[src/rtl/if_stage.sv]
// Instruction-fetch stage: owns the PC, addresses the instruction ROM and
// fills the IF/ID latch, with branch/jump redirect, stall and out-of-range halt.
module if_stage #(
    parameter logic [31:0] RESET_PC  = 32'h0000_0000,
    parameter int          ROM_WORDS = 32,
    parameter int          CNT_W     = 16
) (
    input  logic             clk,
    input  logic             rst,
    input  logic             stall,
    input  logic             branch_taken,
    input  logic [15:0]      branch_imm,
    input  logic             jump,
    input  logic [25:0]      jump_index,
    input  logic             halt_clr,
    input  logic [31:0]      inst_in,
    output logic [31:0]      pc_addr,
    output logic [31:0]      ifid_inst,
    output logic [31:0]      ifid_pc4,
    output logic             ifid_valid,
    output logic             halted,
    output logic [CNT_W-1:0] fetch_count
);

    typedef enum logic {
        RUN,
        HALT
    } state_t;

    // One bit wider than the PC so a limit of 2^32 bytes still compares correctly.
    localparam logic [32:0] PC_LIMIT = 33'(ROM_WORDS) * 33'd4;

    state_t      state;
    logic [31:0] pc_plus4;
    logic [31:0] branch_target;
    logic [31:0] jump_target;
    logic        out_of_range;

    // Redirect targets come from the instruction sitting in decode, not the PC.
    assign pc_plus4      = pc_addr + 32'd4;
    assign branch_target = ifid_pc4 + {{14{branch_imm[15]}}, branch_imm, 2'b00};
    assign jump_target   = {ifid_pc4[31:28], jump_index, 2'b00};
    assign out_of_range  = {1'b0, pc_addr} >= PC_LIMIT;

    // NOTE: all state here uses non-blocking assignments so every register
    // samples the pre-edge values of pc_addr/ifid_pc4, whatever the statement order.
    always_ff @(posedge clk or posedge rst) begin
        if (rst) begin
            state       <= RUN;
            pc_addr     <= RESET_PC;
            ifid_inst   <= 32'h0;
            ifid_pc4    <= 32'h0;
            ifid_valid  <= 1'b0;
            halted      <= 1'b0;
            fetch_count <= '0;
        end else begin
            case (state)
                RUN: begin
                    if (jump) begin
                        pc_addr    <= jump_target;
                        ifid_inst  <= 32'h0;
                        ifid_pc4   <= 32'h0;
                        ifid_valid <= 1'b0;
                    end else if (branch_taken) begin
                        pc_addr    <= branch_target;
                        ifid_inst  <= 32'h0;
                        ifid_pc4   <= 32'h0;
                        ifid_valid <= 1'b0;
                    end else if (stall) begin
                        pc_addr    <= pc_addr;
                    end else if (out_of_range) begin
                        state      <= HALT;
                        halted     <= 1'b1;
                        ifid_inst  <= 32'h0;
                        ifid_pc4   <= 32'h0;
                        ifid_valid <= 1'b0;
                    end else begin
                        pc_addr     <= pc_plus4;
                        ifid_inst   <= inst_in;
                        ifid_pc4    <= pc_plus4;
                        ifid_valid  <= 1'b1;
                        fetch_count <= fetch_count + 1'b1;
                    end
                end
                HALT: begin
                    ifid_inst  <= 32'h0;
                    ifid_pc4   <= 32'h0;
                    ifid_valid <= 1'b0;
                    if (halt_clr) begin
                        state   <= RUN;
                        halted  <= 1'b0;
                        pc_addr <= RESET_PC;
                    end
                end
                default: begin
                    state  <= RUN;
                    halted <= 1'b0;
                end
            endcase
        end
    end

endmodule

[config.mk]
export PLATFORM = asap7
export DESIGN_NAME = if_stage
export DESIGN_NICKNAME = d
export VERILOG_FILES = /design/src/rtl/if_stage.sv
export SDC_FILE = /design/constraint.sdc
export NUM_CORES = 1
export LEC_CHECK = 0
export BUFFER_PORTS_ARGS = -buffer_cell BUFx2_ASAP7_75t_R
export CAP_MARGIN = 0
export CORE_AREA = 1 1 14.4 14.6
export CORNER = TC
export DETAILED_ROUTE_END_ITERATION = 8
export DIE_AREA = 0 0 15.4 15.6
export PLACE_DENSITY = 0.71
export SYNTH_ARGS = -nofsm -noshare
export SYNTH_HDL_FRONTEND = slang
export SYNTH_SLANG_ARGS = --single-unit
export TNS_END_PERCENT = 20
[constraint.sdc]
# times in ps, capacitances in fF
create_clock -name clk -period 725 [get_ports clk]
set_input_delay 0 -clock clk [delete_from_list [all_inputs] [get_ports clk]]
set_output_delay 0 -clock clk [all_outputs]
set_load 0.5 [all_outputs]
Word level (Yosys, flattened, before mapping)

Index checks and enable logic that the tools add are counted.

$add $sub $neg: 3
Order comparisons: 1
Equal/unequal tests: 7
Mux-type cells: 33
Bitwise gates (word level): 5
Reduce and logical (&&, ||, !) cells: 3

Operator list:

| operator                                                           | count |
|---|---|
| 2-to-1 mux 32 bit                                                  | 13 |
| case mux 32 bit (2 select lines)                                   | 3 |
| adder 32 x 3 -> 32 bit, second input constant                      | 1 |
| adder 32 bit                                                       | 1 |
| greater-or-equal comparator 32 x 8 -> 1 bit, second input constant | 1 |
| adder 16 x 1 -> 16 bit, second input constant                      | 1 |
| 2-to-1 mux 1 bit                                                   | 14 |
| inequality test 2 bit, second input constant                       | 5 |
| AND reduction 5 bit                                                | 2 |
| inequality test 4 bit, second input constant                       | 2 |
| case mux 1 bit (2 select lines)                                    | 3 |
| NOT 1 bit                                                          | 5 |
| AND reduction 3 bit                                                | 1 |

Bits in registers: 115
Bits of input ports: 80
Output and inout port bits: 114
Logic and storage cells: 59

Depth between registers and ports, before layout

Gate-level depths: netlist (run 1).

Word-level depth: 6
Gate-level depth with buffers: 11
Depth with buffers taken out: 11

Least setup slack after synthesis (run 1)

No wires, ideal clock.

Kind: register to register
From: register pc_addr[26]
To: register fetch_count[15]
Setup time: 24.1 ps
Arrival time: 385.7 ps
Data required time: 700.9 ps
Setup slack: 315.2 ps
Cell stages (with the launch flop): 9
Buffers on the path: 0
Period minus slack after synthesis: 409.8 ps
Path through: DFFASRHQNx1 > AND4x1 > AND5x1 > AND3x4 > NAND2x2 > OR5x1 > OR5x1 > OR5x1 > XNOR2x1

Longest elaborated chain between the ends: 3

RTL lines:

| element                                     | RTL line | text |
|---|---|---|
| start, declared                             | 17       | `output logic [31:0] pc_addr,` |
| start signal, assigned                      | 60       | `pc_addr <= jump_target;` |
| start signal, assigned                      | 65       | `pc_addr <= branch_target;` |
| start signal, assigned                      | 70       | `pc_addr <= pc_addr;` |
| greater-or-equal comparator 32 x 8 -> 1 bit | 43       | `assign out_of_range = {1'b0, pc_addr} >= PC_LIMIT;` |
| NOT 1 bit (no source line)                  | -        |  |
| AND reduction 5 bit (no source line)        | -        |  |
| end signal, assigned                        | 82       | `fetch_count <= fetch_count + 1'b1;` |
| end, declared                               | 22       | `output logic [CNT_W-1:0] fetch_count` |

Every way passes these cells.
A chain may end at the register's enable or synchronous reset.

Worst setup path in the final report (run 1)

From: register pc_addr[7]
To: register fetch_count[14]

The elaborated chain is that of the path after synthesis.

==> impl_metrics.env, run 1 <==
export IMPL_clock_path_buffers=2
export IMPL_tns_ps=0
export IMPL_slew_headroom_pct=39.1
export IMPL_initial_core_util_pct=43.8
export IMPL_dpl_cell_area_um2=95.3
export IMPL_final_core_util_pct=62.4
export IMPL_holdCritPathClass="primary input to flip-flop"
export IMPL_layout_drive_gt1_share_pct=50.2
export IMPL_rsz0062_at_grt="false"
export IMPL_cts_buffers=9
export IMPL_area_growth_synth_to_final_pct=42.3
export IMPL_rows=50
export IMPL_r2r_slack_ps=231
export IMPL_h_tree_depth=3
export IMPL_yosysSeqAreaShare_pct=43.7
export IMPL_clock_sinks=91
export IMPL_grt_max_degree=54
export IMPL_drv_cap=0
export IMPL_fillers=947
export IMPL_finClkSkew_ps=5.34
export IMPL_synth_flop_cell="DFFASRHQNx1"
export IMPL_overflow=0
export IMPL_power_density_mw_per_mm2=2710
export IMPL_cts_tree="built"
export IMPL_synth_xor_area_share_pct=8.56
export IMPL_vias_per_cell=6.58
export IMPL_r2r_end="fetch_count[14]$_DFFE_PP0P_"
export IMPL_power_mw=0.304
export IMPL_clkPwrFrac_pct=29.7
export IMPL_hold_start="inst_in[3]"
export IMPL_place_gp_congestion=0.590
export IMPL_dieHeight_um=15.6
export IMPL_ys_types=38
export IMPL_post_synth_and_or_nand_nor_area_fraction_pct=14.2
export IMPL_synthesis_instances=561
export IMPL_syn_mean_instance_area_um2=0.141
export IMPL_crit_type="flip-flop to flip-flop"
export IMPL_power_leakage_nw=83.3
export IMPL_finalCritPeriodShare_pct=68.2
export IMPL_antenna_cells=0
export IMPL_synth_comb_area_leader="compound AO/OA/AOI/OAI gates"
export IMPL_post_cts_resized=0
export IMPL_vias=7334
export IMPL_internal_power_mw=0.193
export IMPL_worstMarginPinSlew_ps=195
export IMPL_cts_setup_buffers=0
export IMPL_path_clk_slew_ps=30
export IMPL_dr_pass1_iters=4
export IMPL_min_to="ifid_inst[3]$_DFFE_PP0P_"
export IMPL_synthArstFlopShare_pct=100
export IMPL_switching_power_mw=0.111
export IMPL_path_max_fanout=41
export IMPL_r2r_start="pc_addr[7]$_DFFE_PP0P_"
export IMPL_yosysWarnings=1
export IMPL_synth_compound_area_share_pct=22.3
export IMPL_core_um2=180
export IMPL_reg2reg_depth=8
export IMPL_grt_pass1_vias=6783
export IMPL_whs_ps=3.43
export IMPL_status="finished, final reports clean"
export IMPL_cts_hold_fix_buffers=182
export IMPL_synth_cell_area_um2=78.9
export IMPL_worstPathRequired_ps=777
export IMPL_synth_adder_area_share_pct=0.591
export IMPL_drv_slew=0
export IMPL_ant_nets=0
export IMPL_holdPathStages=5
export IMPL_seqPwrFrac_pct=37.8
export IMPL_final_area_um2=112
export IMPL_drc_errors=0
export IMPL_wl_per_cell_um=2.00
export IMPL_dieArea_um2=240
export IMPL_nets=1090
export IMPL_arrival_ps=547
export IMPL_dp_hpwl_mm=1.47
export IMPL_port_buffers=169
export IMPL_finalHoldViolCount=0
export IMPL_start_kind="flip-flop"
export IMPL_finalCriticalPeriod_ps=494
export IMPL_crit_path_end_kind="flip-flop"
export IMPL_pwr_share_comb_pct=32.6
export IMPL_io_pins=194
export IMPL_clk_latency_ps=67
export IMPL_wirelength_mm=2.23
export IMPL_root_buffer="BUFx4"
export IMPL_gr_usage_all_layers_pct=10.9
export IMPL_setup_viol=0
export IMPL_synth_seq_cells=91
export IMPL_max_freq_mhz=2020
export IMPL_irDropWorstVdd_uv=1020
export IMPL_drtIter0Drc=195
export IMPL_switching_share_pct=36.6
export IMPL_grt_pass1_wl_mm=3.40
export IMPL_fp_dieW_um=15.4
[flip-flops by register name, summed over array words and instances, names as in the netlist]
signal and cells:
state 1, ifid_valid 1, fetch_count 16, pc_addr 32
ifid_pc4 8, halted 1, ifid_inst 32
[power by group through the flow]
stage / sequential (mW) / combinational, mW / clock, mW
after detailed placement: 0.118 / 0.0786 / 0
final: 0.115 / 0.0991 / 0.0902
after global routing: 0.116 / 0.104 / 0.0958
after global placement: 0.118 / 0.0785 / 0
after CTS: 0.115 / 0.0958 / 0.0909
after floorplan: 0.116 / 0.0586 / 0
[cell type report]
class                           count  area [um2]  area share (%)
Clock inverter                      5       0.744           0.662
Clock buffer                       11        1.20            1.06
Multi-Input combinational cell    315        36.0            32.1
Tap cell                          100        2.92            2.60
Inverter                          101        4.45            3.96
Sequential cell                    91        34.5            30.7
Timing Repair Buffer              376        27.4            24.4
Tie cell                          115        5.03            4.48
[cells by family (layout without fill, tap and decap cells)]
logic type | Yosys count | in the layout
buffers and inverters | 153 | 493
AOI/OAI and AO/OA | 150 | 150
and+or+nand+nor | 120 | 120
DFF | 91 | 91
xor gates and xnor gates | 42 | 42
adders and majority gates | 3 | 3
other | 2 | 115
[Yosys cell counts, types with 2 or more instances]
cell type / n / area, um2
OR5x1: 6 / 0.700
BUFx2: 51 / 3.72
INVx1: 101 / 4.42
AO21x1: 36 / 3.15
XOR2x2: 9 / 1.44
OAI21x1: 13 / 1.52
AO222x2: 5 / 0.875
AO221x1: 6 / 0.875
OAI22x1: 4 / 0.583
NOR2x1: 9 / 0.787
NAND2x1: 9 / 0.787
AND2x2: 23 / 2.01
AO22x1: 10 / 1.31
OR3x1: 17 / 1.49
XNOR2x2: 32 / 5.13
OR4x1: 10 / 1.02
AND4x1: 7 / 0.714
OA21x2: 12 / 1.22
AND3x1: 20 / 1.75
OR2x2: 15 / 1.31
AO31x2: 2 / 0.467
AO211x2: 2 / 0.467
AO32x1: 46 / 5.37
OA211x2: 11 / 1.28
MAJx2: 2 / 0.262
DFFASRHQNx1: 91 / 34.5
[critical path: stages (launching register included)]
cell and delay, ps:
DFFASRHQNx1 89, AND4x1 40, AND4x1 43, AND3x4 52, NAND2x2 26, OR5x1 66, OR5x1 68, OR4x1 44
XNOR2x2 30
[per-layer routing]
layer	up-vias	GRT usage, %	wire [um]
M2	3862	23.1	716
M4	107	5.25	342
M6	0	0	3
M7	-	0	0
M1	2704	-	-
M5	2	3.44	90
M3	659	21.6	1070
[per-stage QoR]
stage / instances / setup slack (ps)
after CTS: 1090 / 238
after detailed placement: 892 / 187
final: 1114 / 231
after global routing: 1114 / 221
after floorplan: 674 / 315
after global placement: 892 / 192
[worst max-delay path by stage]
stage	from	endpoint	slack (ps)
floorplan	pc_addr[26]$_DFFE_PP0P_	fetch_count[15]$_DFFE_PP0P_	315
global placement	branch_taken	fetch_count[15]$_DFFE_PP0P_	192
detailed placement	branch_taken	fetch_count[15]$_DFFE_PP0P_	187
CTS	state$_DFF_PP0_	fetch_count[14]$_DFFE_PP0P_	238
global route	pc_addr[7]$_DFFE_PP0P_	fetch_count[15]$_DFFE_PP0P_	221
finish	pc_addr[7]$_DFFE_PP0P_	fetch_count[14]$_DFFE_PP0P_	231
[cell usage in the layout, fill, tap and decap left out, types with 2 or more instances in the layout]
master,n
AO32x1,46
BUFx2,376
TIELOx1,24
INVx5,3
XOR2x2,9
AO21x1,36
BUFx4,9
OAI21x1,13
OA21x2,12
OR4x1,10
AO31x2,2
AND4x1,7
OR2x2,15
AO222x2,5
OR5x1,6
AND3x1,20
DFFASRHQNx1,91
OAI22x1,4
TIEHIx1,91
MAJx2,2
AO211x2,2
OR3x1,17
NAND2x1,9
AND2x2,23
INVx1,100
NOR2x1,9
AO221x1,6
OA211x2,11
XNOR2x2,32
AO22x1,10
(Power assumes the default switching activity.)
==> run 2, diff against run 1 <==
Settings changed: PLACE_DENSITY 0.71 to 0.74.
Clock period 725 ps to 400 ps, I/O delays scaled along.
==> impl_metrics.env, run 2 (synthesis results as in run 1) <==
export IMPL_root_buffer="BUFx4"
export IMPL_worstMarginPinSlew_ps=200
export IMPL_power_density_mw_per_mm2=4940
export IMPL_irDropWorstVdd_uv=1560
export IMPL_drv_cap=0
export IMPL_fp_dieW_um=15.4
export IMPL_overflow=0
export IMPL_vias=7312
export IMPL_gr_usage_all_layers_pct=11.0
export IMPL_top_regs="ifid_inst x32, pc_addr x32, fetch_count x16"
export IMPL_layout_drive_gt1_share_pct=50.5
export IMPL_m3_length_mm=1.07
export IMPL_io_pins=194
export IMPL_violations="negative hold slack"
export IMPL_dieHeight_um=15.6
export IMPL_dp_hpwl_mm=1.54
export IMPL_arrival_ps=439
export IMPL_finClkSkew_ps=4.89
export IMPL_core_um2=180
export IMPL_max_freq_mhz=2580
export IMPL_whs_ps=-3.31
export IMPL_wirelength_mm=2.22
export IMPL_holdCritPathClass="primary input to async pin"
export IMPL_start_kind="flip-flop"
export IMPL_port_buffers=169
export IMPL_crit_type="flip-flop to flip-flop"
export IMPL_dieArea_um2=240
export IMPL_drc_errors=0
export IMPL_wl_m2_um=730
export IMPL_finalHoldViolCount=5
export IMPL_nets=1092
export IMPL_crit_path_end_kind="flip-flop"
export IMPL_power_leakage_nw=86.1
export IMPL_wl_per_cell_um=2.00
export IMPL_drv_slew=0
export IMPL_dpl_cell_area_um2=98.5
export IMPL_clock_path_buffers=2
export IMPL_grt_pass1_wl_mm=3.43
export IMPL_cts_buffers=9
export IMPL_rows=50
export IMPL_vias_per_cell=6.56
export IMPL_setup_viol=0
export IMPL_grt_max_degree=57
export IMPL_dr_pass1_iters=6
export IMPL_wl_m4_um=336
export IMPL_final_cell_mix="341 x BUFx2, 99 x INVx1, 91 x DFFASRHQNx1, 91 x TIEHIx1, 46 x AO32x1"
export IMPL_grt_pass1_vias=6808
export IMPL_reg2reg_depth=8
export IMPL_ant_nets=0
export IMPL_antenna_cells=0
export IMPL_slew_headroom_pct=37.5
export IMPL_final_area_um2=113
export IMPL_finalCritPeriodShare_pct=97.0
export IMPL_final_common_cell="BUFx2"
export IMPL_clock_sinks=91
export IMPL_initial_core_util_pct=43.8
export IMPL_place_gp_congestion=0.612
export IMPL_clk_latency_ps=65
export IMPL_area_growth_synth_to_final_pct=43.1
export IMPL_top_layer="M5"
export IMPL_cts_tree="built"
export IMPL_status="finished, violations left"
export IMPL_h_tree_depth=3
export IMPL_rsz0062_at_grt="false"
export IMPL_worstPathRequired_ps=451
export IMPL_path_max_fanout=4
export IMPL_finalCriticalPeriod_ps=388
export IMPL_path_clk_slew_ps=26
export IMPL_drtIter0Drc=241
run 2: per-stage QoR:
stage                     std cells  setup slack [ps]  TNS (ps)  power, mW  utilization, %
final                          1114              12.0         0      0.558            62.7
after global routing           1114              1.50         0      0.575            62.7
after CTS                      1109              6.92         0      0.553            62.4
after detailed placement        928              11.3         0      0.373            54.7
after global placement          928              14.0         0      0.372            54.7
after floorplan                 674             -8.43     -14.5      0.316               -
run 2: final cells by class:
cell class	instances	area, um2
Inverter	101	4.46
Timing Repair Buffer	378	28.2
Fill cell	941	67.1
Clock buffer	13	1.57
Multi-Input combinational cell	315	36.2
Tie cell	115	5.03
Sequential cell	91	34.5
Clock inverter	1	0.0729
Tap cell	100	2.92
run 2: what timing repair did:
item                       4_1_cts  5_1_grt
setup endpoints to repair        0        5
hold endpoints to repair       120        4
hold buffers                   167        4
resized for setup                0        3
setup buffers                    0        1
run 2: power breakdown:
group / internal, mW / total, mW / switching, mW
Combinational: 0.105 / 0.197 / 0.0920
Sequential: 0.189 / 0.200 / 0.0109
Clock: 0.0733 / 0.160 / 0.0867
Total: 0.368 / 0.558 / 0.190
run 2: worst paths after layout:
kind / start / end / slack, ps
setup / recovery: pc_addr[9]$_DFFE_PP0P_ / fetch_count[14]$_DFFE_PP0P_ / 12
hold / removal: rst / fetch_count[3]$_DFFE_PP0P_ / -3
setup reg to reg: pc_addr[9]$_DFFE_PP0P_ / fetch_count[14]$_DFFE_PP0P_ / 12
hold reg to reg: ifid_pc4[6]$_DFFE_PP0P_ / ifid_pc4[6]$_DFFE_PP0P_ / 64
max in group asynchronous: rst / pc_addr[29]$_DFFE_PP0P_ / 267
min in group clk: jump_index[12] / pc_addr[14]$_DFFE_PP0P_ / 2
run 2: critical path, stage by stage, from the launching register on:
cell and delay [ps]:
DFFASRHQNx1 69, AND4x1 37, AND4x1 39, AND3x4 33, NAND2x2 10, OR5x1 50
OR5x1 60, OR4x1 44, XNOR2x2 30
run 2: routing by layer:
layer  global-route usage, %  up-vias
M4                      5.15      110
M5                      2.82        0
M1                         -     2707
M7                         0        -
M2                      23.7     3846
M3                      22.2      649
M6                         0        0
==> run 3, diff against run 2 <==
Settings changed: PLACE_DENSITY 0.74 to default, PLACE_DENSITY_LB_ADDON from default to 0.3.
==> impl_metrics.env, run 3 (synthesis results as in run 1) <==
export IMPL_power_density_mw_per_mm2=4900
export IMPL_cp_cell_sequence="AND4x1 -> AND5x2 -> AND3x4 -> NAND2x2 -> OR5x1 -> OR5x1 -> OR4x1 -> XNOR2x2"
export IMPL_drtIter0Drc=204
export IMPL_dpl_worst_slack_ps=12.6
export IMPL_drv_slew=0
export IMPL_grt_use_m3_pct=24.3
export IMPL_io_pins=194
export IMPL_nets=1119
export IMPL_max_freq_mhz=2550
export IMPL_finalHoldViolCount=0
export IMPL_dieArea_um2=240
export IMPL_final_cell_mix="369 x BUFx2, 100 x INVx1, 91 x DFFASRHQNx1, 91 x TIEHIx1, 46 x AO32x1"
export IMPL_finalCritPeriodShare_pct=97.9
export IMPL_regArea_um2=34.5
export IMPL_crit_type="flip-flop to flip-flop"
export IMPL_final_area_um2=115
export IMPL_area_growth_synth_to_final_pct=45.9
export IMPL_overflow=0
export IMPL_dpl_cell_area_um2=98.5
export IMPL_ant_nets=0
export IMPL_path_buf_inv=0
export IMPL_path_max_fanout=4
export IMPL_crit_slowest_cell="DFFASRHQNx1"
export IMPL_r2r_start="pc_addr[29]$_DFFE_PP0P_"
export IMPL_finalCriticalPeriod_ps=392
export IMPL_vias=7435
export IMPL_arrival_ps=442
export IMPL_path_delay_family="simple AND/OR/NAND/NOR gates"
export IMPL_vias_per_cell=6.50
export IMPL_use_m2_pct=22.8
export IMPL_setup_viol=0
export IMPL_slew_headroom_pct=48.1
export IMPL_whs_ps=2.55
export IMPL_dpl_cell_count=927
export IMPL_power_mw=0.564
export IMPL_core_um2=180
export IMPL_worstPathRequired_ps=450
export IMPL_wl_per_cell_um=2.00
export IMPL_final_cells=1143
export IMPL_finClkSkew_ps=4.23
export IMPL_irDropWorstVdd_uv=1730
export IMPL_grt_pass1_vias=7267
export IMPL_dieHeight_um=15.6
export IMPL_port_buffers=169
export IMPL_holdCritPathClass="primary input to flip-flop"
export IMPL_status="finished, final reports clean"
export IMPL_fp_dieW_um=15.4
export IMPL_antenna_cells=0
export IMPL_drv_cap=0
export IMPL_slowest_delay_ps=66
export IMPL_crit_path_end_kind="flip-flop"
export IMPL_dp_hpwl_mm=1.59
export IMPL_cts_setup_buffers=0
export IMPL_worstMarginPinSlew_ps=166
export IMPL_critPathLaunch="pc_addr[29]$_DFFE_PP0P_"
export IMPL_final_common_cell="BUFx2"
export IMPL_clk_latency_ps=67
export IMPL_cts_buffers=9
export IMPL_h_tree_depth=3
export IMPL_path_clk_slew_ps=30
export IMPL_cpMostUsedCell="OR5x1"
export IMPL_grt_pass1_wl_mm=3.54
export IMPL_rows=50
export IMPL_clock_sinks=91
export IMPL_wirelength_mm=2.28
export IMPL_dr_pass1_iters=4
export IMPL_drc_errors=0
export IMPL_multiInputGateArea_um2=36.2
export IMPL_start_kind="flip-flop"
export IMPL_top_regs="ifid_inst x32, pc_addr x32, fetch_count x16"
export IMPL_final_setup_worst_slack_ps=8.30
export IMPL_power_leakage_nw=87.6
export IMPL_layout_drive_gt1_share_pct=51.7
export IMPL_hold_start="inst_in[25]"
export IMPL_top_usage_layer="M3"
export IMPL_grt_max_degree=57
export IMPL_gr_usage_all_layers_pct=11.3
export IMPL_clock_path_buffers=2
export IMPL_initial_core_util_pct=43.8
export IMPL_place_gp_congestion=0.603
export IMPL_grt_use_m4_pct=4.49
export IMPL_cts_tree="built"
export IMPL_fillers=924
export IMPL_root_buffer="BUFx4"
-- run 3: cell type report --
class	instances	area share, %
Tie cell	115	4.37
Clock inverter	6	0.684
Multi-Input combinational cell	315	31.5
Sequential cell	91	30.0
Timing Repair Buffer	405	26.2
Clock buffer	10	0.950
Tap cell	100	2.53
Inverter	101	3.86
-- run 3: worst reg2reg max path: stages, from the launching register on --
cell	delay [ps]
DFFASRHQNx1	66
AND4x1	36
AND5x2	45
AND3x4	33
NAND2x2	11
OR5x1	51
OR5x1	58
OR4x1	44
XNOR2x2	30
-- run 3: timing repair --
action,CTS,global route
endpoints found under the hold margin,101,11
setup endpoints to repair,0,2
resized for setup,0,1
hold buffers,189,11
-- run 3: worst paths after layout --
kind | endpoint | cells past startpoint | slack (ps)
max | fetch_count[14]$_DFFE_PP0P_ | 8 | 8
min | ifid_inst[25]$_DFFE_PP0P_ | 5 | 3
max reg2reg | fetch_count[14]$_DFFE_PP0P_ | 8 | 8
min reg2reg | ifid_pc4[6]$_DFFE_PP0P_ | 1 | 65
max in group asynchronous | ifid_inst[13]$_DFFE_PP0P_ | 6 | 326
min in group asynchronous | fetch_count[11]$_DFFE_PP0P_ | 6 | 3
-- run 3: stage by stage --
stage	TNS [ps]	util, %
global placement	0	54.7
detailed placement	0	54.7
CTS	0	63.4
floorplan	-14.5	-
global route	-0.300	63.9
finish	0	63.9
-- run 3: metal layers --
metal,vias up,routed length [um]
M1,2762,-
M2,3894,720
M3,641,1160
M4,138,298
M5,0,106
M6,0,0
M7,-,0
-- run 3: power breakdown --
part | internal [mW] | total, mW | switching, mW
sequential | 0.189 | 0.200 | 0.0113
combinational | 0.110 | 0.203 | 0.0933
clock | 0.0578 | 0.160 | 0.102
